===== config.mk =====
export PLATFORM = asap7
export DESIGN_NAME = conv_result_rx
export DESIGN_NICKNAME = d
export VERILOG_FILES = /design/src/rtl/conv_result_rx.sv
export SDC_FILE = /design/constraint.sdc
export NUM_CORES = 1
export LEC_CHECK = 0
export BUFFER_PORTS_ARGS = -buffer_cell BUFx2_ASAP7_75t_R
export CAP_MARGIN = 40
export CORE_ASPECT_RATIO = 1.1
export CORE_MARGIN = 1
export CORE_UTILIZATION = 51
export CORNER = TC
export CTS_CLUSTER_SIZE = 14
export DETAILED_ROUTE_END_ITERATION = 8
export PLACE_DENSITY = 0.69
export SETUP_SLACK_MARGIN = 20.0
export SYNTH_ARGS = -nofsm -noshare
export SYNTH_HDL_FRONTEND = slang
export SYNTH_SLANG_ARGS = --single-unit
export TNS_END_PERCENT = 30

===== constraint.sdc =====
# times in ps, capacitances in fF
create_clock -name clk -period 340 [get_ports clk]
set_input_delay 17 -clock clk [delete_from_list [all_inputs] [get_ports clk]]
set_output_delay 17 -clock clk [all_outputs]
set_load 1 [all_outputs]

===== src/rtl/conv_result_rx.sv =====
// Captures a 6x6 frame of 16-bit convolution sums, rescales each to a saturated 8-bit pixel,
// then drains the frame over a valid/ready byte stream tagged with row/col/last.
module conv_result_rx #(
    parameter int WORDS = 36,
    parameter int COLS  = 6,
    parameter int SHIFT = 7
) (
    input  logic        clk,
    input  logic        rst,
    input  logic        st_in,
    input  logic [15:0] din,
    output logic [7:0]  pix_out,
    output logic        pix_valid,
    input  logic        pix_ready,
    output logic [2:0]  pix_row,
    output logic [2:0]  pix_col,
    output logic        pix_last,
    output logic        frame_done,
    output logic        short_err,
    output logic        overrun,
    output logic        busy
);

    typedef enum logic [1:0] {IDLE, CAPTURE, DRAIN} state_t;

    localparam logic [5:0] LAST     = 6'(WORDS - 1);
    localparam logic [2:0] COL_LAST = 3'(COLS - 1);

    state_t      state;
    logic [5:0]  wp;
    logic [5:0]  rp;
    logic        armed;
    logic [7:0]  mem [WORDS];

    logic [16:0] rounded;
    logic [16:0] scaled;
    logic [7:0]  pix_w;
    logic        wr_en;
    logic [5:0]  rp_nxt;

    always_comb begin
        rounded = {1'b0, din} + 17'd64;
        scaled  = rounded >> SHIFT;
        pix_w   = (scaled > 17'd255) ? 8'hFF : scaled[7:0];
    end

    // wp is always 0 in IDLE, so the first word of a frame lands at address 0.
    assign wr_en  = st_in && ((state == IDLE && armed) || state == CAPTURE);
    assign rp_nxt = rp + 6'd1;

    always_ff @(posedge clk) begin
        if (wr_en)
            mem[wp] <= pix_w;
    end

    always_ff @(posedge clk or posedge rst) begin
        if (rst) begin
            state      <= IDLE;
            wp         <= '0;
            rp         <= '0;
            armed      <= 1'b1;
            pix_out    <= '0;
            pix_valid  <= 1'b0;
            pix_row    <= '0;
            pix_col    <= '0;
            pix_last   <= 1'b0;
            frame_done <= 1'b0;
            short_err  <= 1'b0;
            overrun    <= 1'b0;
            busy       <= 1'b0;
        end else begin
            frame_done <= 1'b0;
            short_err  <= 1'b0;
            if (!st_in)
                armed <= 1'b1;

            case (state)
                IDLE: begin
                    if (st_in && armed) begin
                        wp    <= 6'd1;
                        armed <= 1'b0;
                        busy  <= 1'b1;
                        state <= CAPTURE;
                    end
                end

                CAPTURE: begin
                    if (st_in) begin
                        if (wp == LAST) begin
                            // Word 0 is already in the buffer, so the first pixel can be presented now.
                            wp        <= '0;
                            rp        <= '0;
                            pix_out   <= mem[0];
                            pix_row   <= '0;
                            pix_col   <= '0;
                            pix_last  <= 1'b0;
                            pix_valid <= 1'b1;
                            state     <= DRAIN;
                        end else begin
                            wp <= wp + 6'd1;
                        end
                    end else begin
                        short_err <= 1'b1;
                        wp        <= '0;
                        busy      <= 1'b0;
                        state     <= IDLE;
                    end
                end

                DRAIN: begin
                    if (st_in && armed) begin
                        overrun <= 1'b1;
                        armed   <= 1'b0;
                    end
                    if (pix_ready) begin
                        if (rp == LAST) begin
                            rp         <= '0;
                            pix_out    <= '0;
                            pix_row    <= '0;
                            pix_col    <= '0;
                            pix_last   <= 1'b0;
                            pix_valid  <= 1'b0;
                            frame_done <= 1'b1;
                            busy       <= 1'b0;
                            state      <= IDLE;
                        end else begin
                            rp       <= rp_nxt;
                            pix_out  <= mem[rp_nxt];
                            pix_last <= (rp_nxt == LAST);
                            if (pix_col == COL_LAST) begin
                                pix_col <= '0;
                                pix_row <= pix_row + 3'd1;
                            end else begin
                                pix_col <= pix_col + 3'd1;
                            end
                        end
                    end
                end

                default: state <= IDLE;
            endcase
        end
    end

endmodule

==> results.toml, run 1 <==
[run_status]
status = "finished with violations"
failed_checks = "setup timing"

[cells_and_area]
syn_to_final_growth_pct = 9.803
antenna_cells = 0
finish.net_count = 1849
finalNonFillerCells = 2001
drive_above_1_share_pct = 40.01

[synthesis]
synth-compound-area-share_pct = 29.95
ys_async_sr_fraction_pct = 10.84
synth_area_leaders = "DFFHQNx1, OA21x2, NAND2x1"
syn-cell-area_um2 = 230.5
synth_comb_area_leader = "compound AO/OA/AOI/OAI gates"
yosysTopAreaCellShare_pct = 36.43
synth.most_common_cell = "NAND2x1"
yosysUniqueCellTypes = 46
synth_xor_area_share_pct = 0.6957
ys_ff_latch = 323
synthAdderAreaFrac_pct = 0
synth_top_area_cell = "DFFHQNx1"
avgSynthCellArea_um2 = 0.1329
seq_area_frac_synth_pct = 42.19
yosys.area_share.simple_pct = 19.80
netlist_instances = 1734
synth_ff_type = "DFFHQNx1"
yosys_warnings = 1
synth_common_cells = "NAND2x1, OA21x2, DFFHQNx1"

[detailed_routing]
vias_per_cell = 7.903
vias = 15813
first_iter_violations = 412
wl_per_cell_um = 2.546
firstDrtPassIters = 4
drc = 0
drt.antenna.violating_nets = 0
wirelength_um = 5094

[timing]
fin_skew_ps = 9.162
setup_ws_ps = -0.1742
timing.hold.ws_ps = 5.721
finalCritPeriodShare_pct = 100.1
setup_viol = 1
fin_tns_setup_ps = -0.1742
tightest_slew_ps = 115.7
slew_headroom_pct = 63.85
fin_crit_ps = 340.2
finalHoldViolations = 0
rsz0062_at_grt = "yes"
fmax_mhz = 2940
final_max_slew_viol_count = 0

[floorplan]
core_um2 = 447.1
ios = 40
die_area_um2 = 541.1
die_h_um = 24.30
chipWidth_um = 22.27
start_util_pct = 51.56
row_count = 82

[power_and_ir_drop]
combPwrFrac_pct = 42.0
p_leak_nw = 252.6
max-vdd-ir-drop_mv = 6.774
seqPwrFrac_pct = 34.3
switching_share_pct = 33.70
powerDensity_nw_per_um2 = 15960
p_clk_share_pct = 23.8
internal-power_mw = 2.678
power.switching_mw = 1.361

[global_routing]
grt_pass1_wl_um = 7701
grt_use_m2_pct = 26.39
grtUsagem3_pct = 23.34
grt_overflow_total = 0
grt.busiest_layer = "M2"
track_usage_pct = 11.10
m4_usage_pct = 2.425
grt_max_degree = 53
grt_pass1_vias = 13925

[critical_path]
crit_type = "reg2reg"
startpoint_type = "flip-flop"
max_stage_delay_ps = 60
crit_top_cell = "OA211x2"
end_kind = "flip-flop"
required_ps = 430
crit_slowest_cell = "DFFASRHQNx1"
cp.arrival_ps = 430
critical_path.max_fanout = 25
path_cells = "BUFx6f > BUFx6f > BUFx10 > NAND2x1 > OA211x2 > AO21x1 > OA211x2 > OR5x1 > OA211x2"

[job]
cap_viol_max_count = 0

[clocking]
numCtsBuffers = 27
clkTransAtPathRegs_ps = 14
cts.sinks = 323
cts-root-buf = "BUFx8"
cts_tree = "done"
clk_latency_ps = 99
clock_path_buffers = 3
ctsHtreeMaxLevel = 1

[hold_path]
hp-class = "in2reg"

[place]
finalWeightedCongestion = 0.6103
dp_cells = 1917
io_buffer_count = 33
detailed_place_hpwl_um = 3449
worst max-delay path, delay by kind of cell (launching register included):
kind                   cells  cell delay [ps]
AOI/OAI and AO/OA          4              133
buffers and inverters      3               74
DFF                        1               60
and+or+nand+nor            2               56
layer usage:
layer	vias up	wire length, µm
M2	8799	1940
M1	6046	-
M5	2	76
M4	68	533
M3	898	2542
M6	0	0
M7	-	0
flip-flops by register name, summed over array words and instances, names as in the netlist, 2 cells and up:
name     count
pix_col      3
mem        288
rp           6
state        2
wp           6
pix_out      8
pix_row      3
layout by cell type (no fill, tap or decap), drive strengths merged, types with 16 or more instances in the layout:
cell type	count
DFFHQN	288
NAND2	318
TIEHI	35
OR3	35
BUF	218
AOI211	18
AND2	46
AO21	131
OA211	73
AO221	16
OAI21	29
NOR2	27
OR2	29
DFFASRHQN	35
AND3	31
INV	113
OA21	305
per-stage QoR:
stage | utilization [%] | power, mW | setup slack (ps) | cell area [µm²]
2_1_floorplan | - | 2.627 | 17.89 | 232.0
3_3_place_gp | 53.24 | 2.956 | 0.4904 | 238.1
3_5_place_dp | 53.24 | 2.961 | -2.189 | 238.1
4_1_cts | 55.95 | 3.968 | 4.874 | 250.2
5_1_grt | 56.61 | 4.142 | -3.398 | 253.1
6_report | 56.61 | 4.039 | -0.1742 | 253.1
cell families (layout without fill, tap and decap cells):
kind of cell	after synthesis	after routing
xor gates and xnor gates	10	10
and+or+nand+nor	510	510
other	1	35
DFF	323	323
buffers and inverters	263	332
AOI/OAI and AO/OA	627	627
path summary, 6_finish.rpt:
| path | from | to | cells after the start | slack, ps |
|---|---|---|---|---|
| min | din[8] | mem[31][1]$_DFFE_PP_ | 5 | 6 |
| max | rp[1]$_DFFE_PP0P_ | pix_out[7]$_DFFE_PP0P_ | 9 | -0.2 |
| min reg2reg | mem[26][7]$_DFFE_PP_ | mem[26][7]$_DFFE_PP_ | 2 | 65 |
| min in group asynchronous | rst | busy$_DFFE_PP0P_ | 6 | 6 |
| max reg2reg | rp[1]$_DFFE_PP0P_ | pix_out[7]$_DFFE_PP0P_ | 9 | -0.2 |
| max in group asynchronous | rst | armed$_DFF_PP1_ | 6 | 274 |
area by class of cell:
class,count,area (µm²)
tap,164,4.782
multi-input combinational,1147,116.8
tie,35,1.531
timing repair buffer,183,18.47
inverter,112,4.943
clock buffer,35,8.806
fill,2230,194.0
sequential,323,97.25
clock inverter,2,0.4957
power groups by stage:
stage	sequential [mW]	clock, mW	combinational (mW)
detailed placement	1.41	0	1.55
finish	1.38	0.961	1.69
floorplan	1.39	0	1.23
global placement	1.41	0	1.54
global route	1.39	1.00	1.75
CTS	1.38	0.966	1.62
repair_timing:
| action | in CTS | in global routing |
|---|---|---|
| gates resized for setup | 9 | 31 |
| gates cloned | 1 | 1 |
| hold buffers | 14 | 0 |
| setup endpoints to repair | 19 | 72 |
| pin swaps | 7 | 17 |
| endpoints found under the hold margin | 56 | 0 |
| setup buffers | 13 | 18 |
No activity file was read; power rests on OpenSTA's default activity.
==> inputs of run 2 (changes only) <==
- SETUP_SLACK_MARGIN: 20.0 -> 30.0
==> results.toml, run 2 (synthesis gave the netlist of run 1 again) <==
[floorplan]
row_count = 82
die_h_um = 24.30
chipWidth_um = 22.27
die_area_um2 = 541.1
start_util_pct = 51.56
core_um2 = 447.1
ios = 40

[critical_path]
max_stage_delay_ps = 82
critical_path.max_fanout = 7
crit_slowest_cell = "DFFASRHQNx1"
end_kind = "flip-flop"
required_ps = 411
startpoint_type = "flip-flop"
crit_type = "reg2reg"
cp.arrival_ps = 412
path_cells = "BUFx6f > OR4x1 > OR2x2 > XNOR2x2 > AND3x4 > OA31x2 > AO221x2"

[detailed_routing]
wl_per_cell_um = 2.590
first_iter_violations = 412
drc = 0
vias = 15931
firstDrtPassIters = 4
wirelength_um = 5156
vias_per_cell = 8.002
drt.antenna.violating_nets = 0

[clocking]
cts.sinks = 323
numCtsBuffers = 27
clk_latency_ps = 96
clkTransAtPathRegs_ps = 14
clock_path_buffers = 3
cts-root-buf = "BUFx8"
cts_tree = "done"
ctsHtreeMaxLevel = 1

[cells_and_area]
finish.net_count = 1839
largest_reg_flops = 288
final_cell_mix = "NAND2x1, OA21x2, DFFHQNx1"
top_register = "mem"
largest_registers = "mem (288), pix_out (8)"
mostFrequentLayoutCell = "NAND2x1"
antenna_cells = 0
drive_above_1_share_pct = 39.90
finalNonFillerCells = 1991
syn_to_final_growth_pct = 9.721
utilization_pct = 56.57
fill_cells = 2238

[timing]
setup_viol = 2
rsz0062_at_grt = "yes"
slew_headroom_pct = 59.24
final_max_slew_viol_count = 0
finalCritPeriodShare_pct = 100.3
fin_tns_setup_ps = -1.234
finalHoldViolations = 0
setup_ws_ps = -0.8940
fmax_mhz = 2933
tightest_slew_ps = 130.4
timing.hold.ws_ps = 2.474
fin_skew_ps = 9.875
fin_crit_ps = 340.9

[hold_path]
hp-class = "in2async"

[place]
dp_cells = 1906
finalWeightedCongestion = 0.5978
io_buffer_count = 33
detailed_place_hpwl_um = 3371

[power_and_ir_drop]
powerDensity_nw_per_um2 = 16060
max-vdd-ir-drop_mv = 6.570
p_leak_nw = 252.0
finalPower_mw = 4.062

[global_routing]
grt_overflow_total = 0
grt_pass1_wl_um = 7707
grt_max_degree = 47
grt_pass1_vias = 13745
track_usage_pct = 11.15

[run_status]
failed_checks = "setup timing"
status = "finished with violations"

[job]
cap_viol_max_count = 0
## run 2: power by group
part           switching, mW  total (mW)  internal (mW)  leakage, nW
Clock                  0.417       0.957          0.540         13.9
Sequential            0.0902        1.38           1.29         67.1
Combinational          0.854        1.72          0.866          171
Total                   1.36        4.06           2.70          252
## run 2: final timing paths
kind	from	endpoint	slack, ps	cells past startpoint
worst max register to register	rp[1]$_DFFE_PP0P_	pix_out[5]$_DFFE_PP0P_	-0.9	7
worst max-delay path	rp[1]$_DFFE_PP0P_	pix_out[5]$_DFFE_PP0P_	-0.9	7
min in group clk	pix_ready	state[1]$_DFFE_PP0P_	3	6
worst min-delay path	rst	short_err$_DFF_PP0_	2	6
max in group asynchronous	rst	armed$_DFF_PP1_	272	6
worst min register to register	mem[25][4]$_DFFE_PP_	mem[25][4]$_DFFE_PP_	65	2
## run 2: timing repair
item                       4_1_cts  5_1_grt
setup buffers                   16       18
setup endpoints to repair       42      113
cloned                           1        3
hold endpoints to repair        49        0
pin swaps                       13       21
hold buffers                    10        0
resized for setup               19       25
## run 2: area by class of cell
class	count	area, µm²	share of cell area, %
well taps	164	4.782	1.891
tie cells	35	1.531	0.6053
clock inverters	1	0.3499	0.1383
inverters	112	4.986	1.971
clock buffers	36	8.879	3.510
flip-flops and latches	323	97.25	38.45
multi-input cells	1147	117.1	46.30
repair buffers	173	18.05	7.136
## run 2: layer usage
| metal | track usage (%) | vias to the layer above | wire length (µm) |
|---|---|---|---|
| M3 | 23.36 | 916 | 2578 |
| M6 | 0 | 2 | 4 |
| M1 | - | 6026 | - |
| M4 | 1.659 | 74 | 462 |
| M5 | 1.777 | 4 | 91 |
| M7 | 0 | - | 1 |
| M2 | 27.18 | 8909 | 2018 |
## run 2: worst max-delay path, delay by kind of cell (launching register included)
| kind | cells | cell delay (ps) |
|---|---|---|
| AOI/OAI and AO/OA | 2 | 58 |
| and+or+nand+nor | 3 | 102 |
| xor gates and xnor gates | 1 | 36 |
| buffers and inverters | 1 | 35 |
| DFF | 1 | 82 |
## run 2: stage by stage
step	setup slack, ps	area [µm²]
final	-0.8940	252.9
after detailed placement	1.595	237.1
after global routing	-9.519	252.9
after CTS	7.029	249.7
after global placement	2.601	237.1
after floorplan	18.32	232.1
==> inputs of run 3 (changes only) <==
- clock period: 340 -> 440 ps (I/O delays scaled with it)
==> results.toml, run 3 (synthesis gave the netlist of run 1 again) <==
[hold_path]
min_from = "pix_ready"
hp-class = "in2reg"
hold_depth = 6
hold_end = "state[1]$_DFFE_PP0P_"

[global_routing]
grt_use_m2_pct = 26.76
grt_overflow_total = 0
grt_max_degree = 67
grt.busiest_layer = "M2"
track_usage_pct = 11.01
grtUsagem3_pct = 23.34
m4_usage_pct = 1.596
grt_pass1_wl_um = 7616
grt_pass1_vias = 13519

[timing]
rsz0062_at_grt = "no"
fin_skew_ps = 9.887
final_max_slew_viol_count = 0
setup_ws_ps = 40.87
fin_tns_setup_ps = 0
finalCritPeriodShare_pct = 90.71
finalHoldViolations = 0
slew_headroom_pct = 47.02
fmax_mhz = 2505
fin_crit_ps = 399.1
tightest_slew_ps = 169.5
setup_viol = 0

[critical_path]
rrSetupSlack_ps = 41
startpoint_type = "flip-flop"
end_kind = "flip-flop"
cp.arrival_ps = 489
r2r_cells = 6
max_stage_delay_ps = 100
reg2reg_from = "rp[0]$_DFFE_PP0P_"
crit_type = "reg2reg"
crit_top_cell = "OA211x2"
path_cells = "NOR3x1 > BUFx3 > XNOR2x2 > OA211x2 > OR5x1 > OA211x2"
r2r-end = "pix_out[7]$_DFFE_PP0P_"
critical_path.max_fanout = 17
crit_slowest_cell = "DFFASRHQNx1"
required_ps = 530

[detailed_routing]
drc = 0
drt.antenna.violating_nets = 0
vias_per_cell = 8.115
wirelength_um = 5024
vias = 15492
wl_per_cell_um = 2.632
first_iter_violations = 377
firstDrtPassIters = 4

[clocking]
clk_latency_ps = 98
cts-root-buf = "BUFx8"
clock_path_buffers = 3
cts_tree = "done"
numCtsBuffers = 27
cts.sinks = 323
ctsHtreeMaxLevel = 1
clkTransAtPathRegs_ps = 14
cts.repair.resized = 0

[power_and_ir_drop]
p_clk_share_pct = 25.2
p_leak_nw = 231.6
finalPower_mw = 2.955
combPwrFrac_pct = 38.6
max-vdd-ir-drop_mv = 5.147
powerDensity_nw_per_um2 = 12220
seqPwrFrac_pct = 36.2
switching_share_pct = 34.35
power.switching_mw = 1.015
internal-power_mw = 1.940

[cells_and_area]
largest_registers = "mem (288), pix_out (8)"
finish.net_count = 1756
drive_above_1_share_pct = 36.33
multi_input_area_um2 = 116.3
final_area_um2 = 241.9
largest_reg_flops = 288
regArea_um2 = 97.25
syn_to_final_growth_pct = 4.927
fill_cells = 2194
antenna_cells = 0
mostFrequentLayoutCell = "NAND2x1"
final_cell_mix = "NAND2x1, OA21x2, DFFHQNx1"
finalNonFillerCells = 1909
top_register = "mem"

[job]
cap_viol_max_count = 0

[floorplan]
die_area_um2 = 541.1
row_count = 82
start_util_pct = 51.56
chipWidth_um = 22.27
ios = 40
core_um2 = 447.1
die_h_um = 24.30

[run_status]
status = "complete, no violations"

[place]
finalWeightedCongestion = 0.6248
detailed_place_hpwl_um = 3341
place_ws_ps = 48.17
io_buffer_count = 33
dp_cells = 1860
placed_area_um2 = 231.6
run 3: changes by cell type in the layout (fill, tap and decap cells not counted), moves of 3 or more:
cell     before  now
AND3x1       26   29
NAND2x1     313  318
BUFx4f        3    0
BUFx12f       7    0
NAND2x2       5    0
AND3x2        3    0
BUFx6f       33    8
BUFx3        84   40
run 3: repair_timing:
| action | CTS | global route |
|---|---|---|
| hold endpoints to repair | 46 | 0 |
| setup buffers | 0 | 2 |
| hold buffers | 9 | 0 |
| endpoints found under the setup margin | 0 | 1 |
run 3: per-stage QoR:
stage	hold WS [ps]	utilization [%]
final	7.328	54.10
after global routing	6.480	54.10
after global placement	61.51	51.80
after CTS	3.915	54.04
after detailed placement	62.35	51.80
after floorplan	35.43	-
run 3: metal layers:
metal	routed length, µm	part of all wire (%)	vias to the layer above
M2	1968	39	8690
M1	-	-	5862
M3	2538	51	874
M4	442	8.8	66
M6	0	0	0
M5	74	1.5	0
M7	0	0	-
run 3: cell type report:
| class | count | share of cell area (%) |
|---|---|---|
| timing repair buffer | 90 | 3.195 |
| clock inverter | 2 | 0.2049 |
| tie | 35 | 0.6329 |
| sequential | 323 | 40.20 |
| multi-input combinational | 1147 | 48.08 |
| clock buffer | 36 | 3.671 |
| inverter | 112 | 2.037 |
| tap | 164 | 1.977 |
run 3: worst max path at each step:
stage	startpoint	to	slack, ps	depth (start not counted)
2_1_floorplan	wp[1]$_DFFE_PP0P_	pix_out[4]$_DFFE_PP0P_	113	7
3_3_place_gp	rp[1]$_DFFE_PP0P_	pix_out[5]$_DFFE_PP0P_	52	7
3_5_place_dp	rp[1]$_DFFE_PP0P_	pix_out[5]$_DFFE_PP0P_	48	7
4_1_cts	rp[1]$_DFFE_PP0P_	pix_out[7]$_DFFE_PP0P_	40	7
5_1_grt	rp[0]$_DFFE_PP0P_	pix_out[7]$_DFFE_PP0P_	36	6
6_report	rp[0]$_DFFE_PP0P_	pix_out[7]$_DFFE_PP0P_	41	6
run 3: power by group through the flow:
stage                     clock, mW  combinational (mW)  sequential (mW)
after global routing          0.775                1.18             1.07
after detailed placement          0                1.12             1.10
after global placement            0                1.12             1.10
after floorplan                   0               0.953             1.08
after CTS                     0.749                1.12             1.07
final                         0.745                1.14             1.07
run 3: worst max-delay path, delay by kind of cell, from the launching register on:
family                 cells  cell delay (ps)
XOR/XNOR                   1               70
buffers and inverters      1               43
AO/OA/AOI/OAI              2               93
AND/OR/NAND/NOR            2               81
flip-flops                 1              100
